**config.mk**
```make
export PLATFORM = ihp-sg13g2
export DESIGN_NAME = data_bus_adapter
export DESIGN_NICKNAME = d
export VERILOG_FILES = /design/src/rtl/data_bus_pkg.sv /design/src/rtl/data_bus_adapter_aligner.sv /design/src/rtl/data_bus_adapter.sv
export SDC_FILE = /design/constraint.sdc
export NUM_CORES = 1
export LEC_CHECK = 0
export BUFFER_PORTS_ARGS = -buffer_cell sg13g2_buf_2
export CORE_UTILIZATION = 28
export DETAILED_ROUTE_END_ITERATION = 8
export PLACE_DENSITY = 0.53
export SYNTH_ARGS = -nofsm -noshare
export SYNTH_HDL_FRONTEND = slang
export SYNTH_HIERARCHICAL = 1
export SYNTH_SLANG_ARGS = --single-unit
export TNS_END_PERCENT = 5
```
**constraint.sdc**
```tcl
create_clock -name clock -period 1.6 [get_ports clock]
set_input_delay 0.24 -clock clock [delete_from_list [all_inputs] [get_ports clock]]
set_output_delay 0.24 -clock clock [all_outputs]
set_load 0.1 [all_outputs]
```
**src/rtl/data_bus_pkg.sv**
```systemverilog
// Shared types and funct3 encodings for the data-memory bus adapter.
package data_bus_pkg;

    typedef enum logic [1:0] {
        ST_IDLE     = 2'd0,
        ST_REQ      = 2'd1,
        ST_WAIT_RSP = 2'd2,
        ST_DONE     = 2'd3
    } state_t;

    localparam logic [2:0] FMT_B  = 3'b000;
    localparam logic [2:0] FMT_H  = 3'b001;
    localparam logic [2:0] FMT_W  = 3'b010;
    localparam logic [2:0] FMT_BU = 3'b100;
    localparam logic [2:0] FMT_HU = 3'b101;

endpackage

```
**src/rtl/data_bus_adapter_aligner.sv**
```systemverilog
// Combinational lane logic: byte enables and replicated store data on the way out,
// lane selection and sign/zero extension of the returned word on the way in.
module load_store_aligner
    import data_bus_pkg::*;
(
    input  logic [2:0]  format,
    input  logic [1:0]  addr_lo,
    input  logic [31:0] write_data,
    input  logic [31:0] read_word,
    output logic [3:0]  byte_enable,
    output logic [31:0] write_data_rep,
    output logic        misalign,
    output logic [31:0] load_data
);

    logic [7:0]  sel_byte;
    logic [15:0] sel_half;

    // Unsupported funct3 encodings are reported through misalign as well.
    always_comb begin
        byte_enable    = 4'b0000;
        write_data_rep = write_data;
        misalign       = 1'b0;
        case (format)
            FMT_B, FMT_BU: begin
                byte_enable    = 4'b0001 << addr_lo;
                write_data_rep = {4{write_data[7:0]}};
            end
            FMT_H, FMT_HU: begin
                byte_enable    = 4'b0011 << addr_lo;
                write_data_rep = {2{write_data[15:0]}};
                misalign       = addr_lo[0];
            end
            FMT_W: begin
                byte_enable = 4'b1111;
                misalign    = (addr_lo != 2'b00);
            end
            default: misalign = 1'b1;
        endcase
    end

    always_comb begin
        sel_byte  = read_word[8*addr_lo +: 8];
        sel_half  = addr_lo[1] ? read_word[31:16] : read_word[15:0];
        load_data = 32'd0;
        case (format)
            FMT_B:   load_data = {{24{sel_byte[7]}}, sel_byte};
            FMT_BU:  load_data = {24'd0, sel_byte};
            FMT_H:   load_data = {{16{sel_half[15]}}, sel_half};
            FMT_HU:  load_data = {16'd0, sel_half};
            FMT_W:   load_data = read_word;
            default: load_data = 32'd0;
        endcase
    end

endmodule

```
**src/rtl/data_bus_adapter.sv**
```systemverilog
// Turns each core load/store into one valid/ready bus transaction, stalling the core
// until the response arrives, and reports misaligned, illegal or timed-out accesses.
module data_bus_adapter
    import data_bus_pkg::*;
#(
    parameter int TIMEOUT_CYCLES = 255
) (
    input  logic        clock,
    input  logic        reset,
    input  logic        core_read_enable,
    input  logic        core_write_enable,
    input  logic [31:0] core_address,
    input  logic [31:0] core_write_data,
    input  logic [2:0]  core_format,
    output logic [31:0] core_read_data,
    output logic        core_stall,
    output logic        core_fault,
    output logic        bus_valid,
    input  logic        bus_ready,
    output logic [31:0] bus_address,
    output logic        bus_write_enable,
    output logic [3:0]  bus_byte_enable,
    output logic [31:0] bus_write_data,
    input  logic        bus_rsp_valid,
    input  logic [31:0] bus_rsp_data
);

    localparam int CNT_W = $clog2(TIMEOUT_CYCLES + 1);

    state_t             state_q, state_d;
    logic [CNT_W-1:0]   cnt_q;
    logic               fault_q;
    logic [31:0]        addr_q;
    logic [2:0]         fmt_q;
    logic               we_q;
    logic [3:0]         be_q;
    logic [31:0]        wdata_q;
    logic [31:0]        rsp_q;

    logic [2:0]         fmt_sel;
    logic [1:0]         addr_lo_sel;
    logic [3:0]         al_be;
    logic [31:0]        al_wdata;
    logic               al_misalign;
    logic [31:0]        al_load;
    logic               req, illegal, timeout;

    // The aligner looks at the live request while idle and at the captured one afterwards.
    assign fmt_sel     = (state_q == ST_IDLE) ? core_format : fmt_q;
    assign addr_lo_sel = (state_q == ST_IDLE) ? core_address[1:0] : addr_q[1:0];

    load_store_aligner u_aligner (
        .format         (fmt_sel),
        .addr_lo        (addr_lo_sel),
        .write_data     (core_write_data),
        .read_word      (rsp_q),
        .byte_enable    (al_be),
        .write_data_rep (al_wdata),
        .misalign       (al_misalign),
        .load_data      (al_load)
    );

    assign req     = core_read_enable | core_write_enable;
    assign illegal = al_misalign | (core_read_enable & core_write_enable)
                   | (core_write_enable & core_format[2]);
    assign timeout = (cnt_q == CNT_W'(TIMEOUT_CYCLES - 1));

    always_comb begin
        state_d    = state_q;
        core_stall = 1'b0;
        bus_valid  = 1'b0;
        case (state_q)
            ST_IDLE: begin
                if (req) begin
                    core_stall = 1'b1;
                    state_d    = illegal ? ST_DONE : ST_REQ;
                end
            end
            ST_REQ: begin
                core_stall = 1'b1;
                bus_valid  = 1'b1;
                if (timeout)        state_d = ST_DONE;
                else if (bus_ready) state_d = ST_WAIT_RSP;
            end
            ST_WAIT_RSP: begin
                core_stall = 1'b1;
                if (bus_rsp_valid || timeout) state_d = ST_DONE;
            end
            default: state_d = ST_IDLE;
        endcase
        if (reset) begin
            core_stall = 1'b0;
            bus_valid  = 1'b0;
        end
    end

    always_ff @(posedge clock) begin
        if (reset) begin
            state_q <= ST_IDLE;
            cnt_q   <= '0;
            fault_q <= 1'b0;
        end else begin
            state_q <= state_d;
            if (state_q == ST_IDLE && req) begin
                fault_q <= illegal;
                cnt_q   <= '0;
            end else if (state_q == ST_REQ || state_q == ST_WAIT_RSP) begin
                cnt_q <= cnt_q + CNT_W'(1);
                // A response arriving on the last allowed cycle still wins.
                if (timeout && !(state_q == ST_WAIT_RSP && bus_rsp_valid))
                    fault_q <= 1'b1;
            end
        end
    end

    always_ff @(posedge clock) begin
        if (state_q == ST_IDLE && req) begin
            addr_q  <= core_address;
            fmt_q   <= core_format;
            we_q    <= core_write_enable;
            be_q    <= al_be;
            wdata_q <= al_wdata;
        end
        if (state_q == ST_WAIT_RSP && bus_rsp_valid)
            rsp_q <= bus_rsp_data;
    end

    assign bus_address      = bus_valid ? {addr_q[31:2], 2'b00} : 32'd0;
    assign bus_write_enable = bus_valid & we_q;
    assign bus_byte_enable  = bus_valid ? be_q : 4'd0;
    assign bus_write_data   = (bus_valid && we_q) ? wdata_q : 32'd0;

    assign core_fault     = (state_q == ST_DONE) && fault_q && !reset;
    assign core_read_data = ((state_q == ST_DONE) && !fault_q && !we_q && !reset)
                          ? al_load : 32'd0;

endmodule

```
==> results.sh, run 1 <==
export IMPL_grt_util_metal3_pct=11.3
export IMPL_grt_use_metal2_pct=15.0
export IMPL_end_kind="output port"
export IMPL_fp_coreArea_um2=42300
export IMPL_via_per_inst=5.04
export IMPL_grtUsageTotal_pct=6.50
export IMPL_cts_hold_buf=0
export IMPL_start_util_pct=28.6
export IMPL_io_buffers=206
export IMPL_grt_ovfl_total=0
export IMPL_postLayoutCoreUtil_pct=46.5
export IMPL_cts_sinks=115
export IMPL_ys_ff_latch=115
export IMPL_yosys_warnings=4
export IMPL_drv_slew=0
export IMPL_io_pins=209
export IMPL_nFillCells=2413
export IMPL_slew_headroom_pct=90.8
export IMPL_drt_iter0_markers=214
export IMPL_drive_gt1_share_pct=35.6
export IMPL_max_freq_mhz=512
export IMPL_synth_area_um2=12100
export IMPL_grt_busiest_layer="Metal2"
export IMPL_ys_top_cells_by_count="mux2_1 (133), dfrbpq_1 (115), and2_1 (110)"
export IMPL_clk_pin_slew_ps=20
export IMPL_yosysMostFrequentCell="mux2_1"
export IMPL_grt_max_degree=17
export IMPL_setup_violations=94
export IMPL_num_rows=54
export IMPL_firstDrtPassIters=4
export IMPL_cts_root_buf="buf_8"
export IMPL_rsz0062_at_grt="yes"
export IMPL_gp_congestion=0.525
export IMPL_violations="max-fanout violations, negative setup slack"
export IMPL_r2r_start="state_q[1]"
export IMPL_grt_pass1_wl_um=42300
export IMPL_wl_per_cell_um=28.1
export IMPL_finalHoldViolations=0
export IMPL_irDropWorstVdd_mv=7.88
export IMPL_cts_buffers=49
export IMPL_startpoint_type="flop"
export IMPL_clk_latency_ps=360
export IMPL_synth_distinct_cells=36
export IMPL_synth_compound_area_share_pct=7.55
export IMPL_syn_avg_cell_area_um2=19.5
export IMPL_setup_ws_ps=-351
export IMPL_dp_hpwl_um=23300
export IMPL_use_metal4_pct=0.0370
export IMPL_crit_start="state_q[1]"
export IMPL_required_ps=1360
export IMPL_final_net_count=1124
export IMPL_drt_wl_total_um=28900
export IMPL_crit_path_max_fanout=8
export IMPL_netlist_instances=620
export IMPL_place_ws_ps=-56.3
export IMPL_synthMuxAreaShare_pct=20.1
export IMPL_drcViolationCount=0
export IMPL_synth_top_cell_by_area="dfrbpq_1"
export IMPL_cts_htree_levels=5
export IMPL_ant_nets=0
export IMPL_die_w_um=243
export IMPL_grt_pass1_vias=5732
export IMPL_status="finished, violations left"
export IMPL_dieHeight_um=243
export IMPL_nWellTaps=0
export IMPL_synth_main_ff_cell="dfrbpq_1"
export IMPL_synth_simple_area_share_pct=14.8
export IMPL_min_path_type="in -> reg"
export IMPL_arrival_ps=1710
export IMPL_fin_skew_ps=4.29
export IMPL_antenna_found_initial=0
export IMPL_synth_area_leaders="dfrbpq_1 (47%), mux2_1 (20%), and2_1 (8.3%), buf_16 (3.8%), buf_8 (2.9%)"
export IMPL_min_delay_start="core_address[21]"
export IMPL_post_route_min_period_ps=1950
export IMPL_fanout_violations=1
export IMPL_period_share_pct=122
export IMPL_power_leakage_nw=1660
export IMPL_tightest_slew_ps=231
export IMPL_drv_cap=0
export IMPL_cts_path_max_buffers=3
export IMPL_cts_tree="built"
export IMPL_crit_type="reg -> out"
export IMPL_power_density_nw_per_um2=709
export IMPL_synth_top_area_share_pct=46.6
export IMPL_dieArea_um2=59000
export IMPL_antenna_cells=0
export IMPL_synth_xor_area_share_pct=1.20
export IMPL_num_vias=5189
export IMPL_syn2layout_area_growth_pct=62.6
export IMPL_synth_comb_area_leader="multiplexers"
export IMPL_ys_seq_area_share_pct=46.6
[sequential cells by signal (all words and copies together), names as in the netlist]
name	flops
cnt_q	8
rsp_q	32
addr_q	32
be_q	4
fault_q	1
wdata_q	32
fmt_q	3
state_q	2
we_q	1
[routing by layer]
metal	up-vias	part of all wire (%)	wire length [um]
Metal2	2291	51	14900
Metal4	0	0.79	229
Metal5	-	0	0
Metal1	2863	-	-
Metal3	35	48	13800
[stage by stage]
stage / TNS (ps) / instance area (um^2) / total power, mW / instances / hold WS (ps)
final: -17680 / 19700 / 13.9 / 1030 / 65.3
after CTS: -22850 / 19600 / 14.0 / 1028 / 33.8
after global routing: -31160 / 19700 / 14.6 / 1030 / 29.7
after global placement: -51.0 / 17900 / 9.67 / 963 / 308
after detailed placement: -612 / 17900 / 9.70 / 964 / 309
after floorplan: -1360 / 13000 / 8.62 / 735 / 296
[report_power, final]
part | internal (mW) | switching [mW]
logic | 2.03 | 1.89
clock network | 2.98 | 1.21
registers | 5.40 | 0.431
total | 10.4 | 3.53
[area by class of cell]
| type | instances | area [um^2] | area share [%] |
|---|---|---|---|
| Clock buffer | 49 | 1500 | 7.65 |
| Clock inverter | 13 | 70.8 | 0.360 |
| Inverter | 17 | 96.2 | 0.489 |
| Multi-Input combinational cell | 431 | 5390 | 27.4 |
| Sequential cell | 115 | 5640 | 28.7 |
| Tie cell | 117 | 849 | 4.32 |
| Timing Repair Buffer | 288 | 6120 | 31.1 |
[logic make-up (layout without fill, tap and decap cells)]
family / after synthesis / after routing
simple gates: 203 / 203
mux: 134 / 134
flops: 115 / 115
compound gates: 84 / 84
buf+inv: 72 / 367
xor+xnor: 10 / 10
other cells: 2 / 117
[timing repair]
item	4_1_cts	5_1_grt
pin swaps	6	11
endpoints found under the setup margin	101	112
gates resized for setup	25	17
setup buffers	2	2
endpoints found under the hold margin	0	0
[cells in the final DEF (no fill, tap or decap), types with 3 or more instances in the layout]
cell type,count
mux2_1,130
buf_2,121
tiehi,115
dfrbpq_1,114
buf_16,107
and2_1,77
buf_8,47
buf_1,46
nand2_1,38
and2_2,33
inv_1,28
a21oi_2,25
o21ai_1,24
a21oi_1,21
buf_4,16
nor2_1,15
nand3_1,11
a21o_1,8
xnor2_1,7
nand2b_1,5
nor3_1,5
nor2_2,4
mux2_2,4
a22oi_1,4
nand2_2,3
nor2b_1,3
xor2_1,3
[critical path, cell delays in order (launching register included)]
cell and delay (ps):
dfrbpq_2 180, nor2_2 130, mux2_2 240, mux2_2 180, a21oi_2 50, or2_2 180, buf_8 110, a21oi_2 60
and2_2 130, buf_16 90
[path summary, 6_finish.rpt]
| path | endpoint | slack (ps) | cells after the start |
|---|---|---|---|
| worst max register to register | state_q[1] | 120 | 11 |
| worst min-delay path | addr_q[21] | 70 | 2 |
| worst min register to register | addr_q[21] | 310 | 1 |
| worst max-delay path | core_read_data[18] | -350 | 9 |
Note: power is estimated with default switching activity, not from simulation.
==> run 2: changes to the inputs <==
- CORE_MARGIN: not set -> 20
==> run 2 against run 1 <==
Effect of this change:
- the flow still finishes with violations (max-fanout violations, negative setup slack)
- critical path type unchanged
- sequential cell count unchanged
- final cell count increased by 1.4%
- first-iteration DRC count decreased by 32%
- register-to-register slack got worse by 70 ps
- power increased by 1.6%
- sequential power about the same
- via count increased by 0.13%
- final area increased by 1.3%
- wire length increased by 3.2%
- critical path depth increased by 1
==> results.sh, run 2 (same netlist as run 1, synthesis figures left out) <==
export IMPL_antenna_found_initial=0
export IMPL_min_path_type="in -> reg"
export IMPL_grt_ovfl_total=0
export IMPL_grt_pass1_vias=5898
export IMPL_crit_type="reg -> out"
export IMPL_tightest_slew_ps=256
export IMPL_ant_nets=0
export IMPL_arrival_ps=1770
export IMPL_antenna_cells=0
export IMPL_fp_coreArea_um2=42300
export IMPL_power_density_nw_per_um2=711
export IMPL_io_buffers=206
export IMPL_place_ws_ps=-67.5
export IMPL_drv_cap=0
export IMPL_dp_cells=977
export IMPL_drcViolationCount=0
export IMPL_wl_per_cell_um=28.6
export IMPL_grtUsageTotal_pct=6.49
export IMPL_nWellTaps=0
export IMPL_multi_input_area_um2=5370
export IMPL_cts_root_buf="buf_8"
export IMPL_nFillCells=2396
export IMPL_dieHeight_um=248
export IMPL_setup_tns_ps=-19810
export IMPL_setup_ws_ps=-414
export IMPL_rsz0062_at_grt="yes"
export IMPL_num_vias=5196
export IMPL_grt_pass1_wl_um=44000
export IMPL_finalHoldViolations=0
export IMPL_cts_htree_levels=5
export IMPL_postLayoutCoreUtil_pct=47.1
export IMPL_final_net_count=1138
export IMPL_power_leakage_nw=1650
export IMPL_required_ps=1360
export IMPL_crit_path_max_fanout=8
export IMPL_firstDrtPassIters=4
export IMPL_cts_sinks=115
export IMPL_finalNonFillerCells=1044
export IMPL_hold_ws_ps=56.7
export IMPL_largestRegisters="addr_q: 32 flops, rsp_q: 32 flops, wdata_q: 32 flops"
export IMPL_num_rows=54
export IMPL_cts_hold_buf=0
export IMPL_cts_buffers=49
export IMPL_final_cell_mix="mux2_1 (131), buf_2 (122), tiehi (115)"
export IMPL_status="finished, violations left"
export IMPL_slew_headroom_pct=89.8
export IMPL_dp_hpwl_um=24100
export IMPL_fin_skew_ps=6.12
export IMPL_via_per_inst=4.98
export IMPL_seq_area_um2=5640
export IMPL_final_common_cell="mux2_1"
export IMPL_max_freq_mhz=496
export IMPL_fanout_violations=1
export IMPL_post_route_min_period_ps=2010
export IMPL_violations="max-fanout violations, negative setup slack"
export IMPL_drv_slew=0
export IMPL_startpoint_type="flop"
export IMPL_start_util_pct=28.6
export IMPL_dieArea_um2=61400
export IMPL_die_w_um=248
export IMPL_gp_congestion=0.560
export IMPL_cts_path_max_buffers=3
export IMPL_drt_wl_total_um=29800
export IMPL_syn2layout_area_growth_pct=64.8
export IMPL_clk_pin_slew_ps=20
export IMPL_clk_latency_ps=370
export IMPL_io_pins=209
export IMPL_setup_violations=97
export IMPL_period_share_pct=126
export IMPL_drive_gt1_share_pct=34.9
export IMPL_drt_iter0_markers=146
export IMPL_grt_max_degree=17
export IMPL_cts_tree="built"
export IMPL_irDropWorstVdd_mv=22.0
export IMPL_end_kind="output port"
run 2: cell types whose count changed in the layout (fill, tap and decap cells not counted), sizes merged:
cell  change
buf      +14
run 2: worst paths after layout:
check	start	end	slack [ps]	cells past startpoint
min reg2reg	addr_q[15]	addr_q[15]	310	1
max reg2reg	state_q[1]	state_q[1]	50	12
max	state_q[1]	core_read_data[31]	-410	10
min	reset	fault_q	60	2
run 2: repair_timing:
action	4_1_cts	5_1_grt
setup endpoints to repair	102	112
setup buffers	4	1
pin swaps	6	3
resized for setup	33	9
run 2: layer usage:
layer	up-vias	wire length, um	track usage (%)
Metal3	17	14300	11.2
Metal1	2906	-	-
Metal4	0	43	0
Metal5	-	0	0
Metal2	2273	15500	15.1
run 2: where the power goes:
part	switching, mW	internal [mW]
sequential	0.432	5.40
clock	1.20	2.98
combinational	1.96	2.19
total	3.59	10.6
run 2: critical path, cell delays in order, from the launching register on:
cell      delay [ps]
dfrbpq_2         180
nor2_2           120
mux2_2           240
buf_2            100
mux2_1           150
a22oi_1          110
buf_8            120
buf_1             80
a21oi_2           60
and2_2           130
buf_16            90
run 2: final cells by class:
type | count | area share (%)
timing repair buffer | 302 | 32.1
sequential | 115 | 28.3
multi-input combinational | 431 | 27.0
clock buffer | 49 | 7.55
tie | 117 | 4.26
inverter | 17 | 0.474
clock inverter | 13 | 0.355
run 2: metrics by stage:
stage	area, um^2	power (mW)
6_report	19900	14.2
5_1_grt	19900	14.8
4_1_cts	19900	14.2
3_5_place_dp	18100	9.81
3_3_place_gp	18100	9.78
2_1_floorplan	13000	8.62
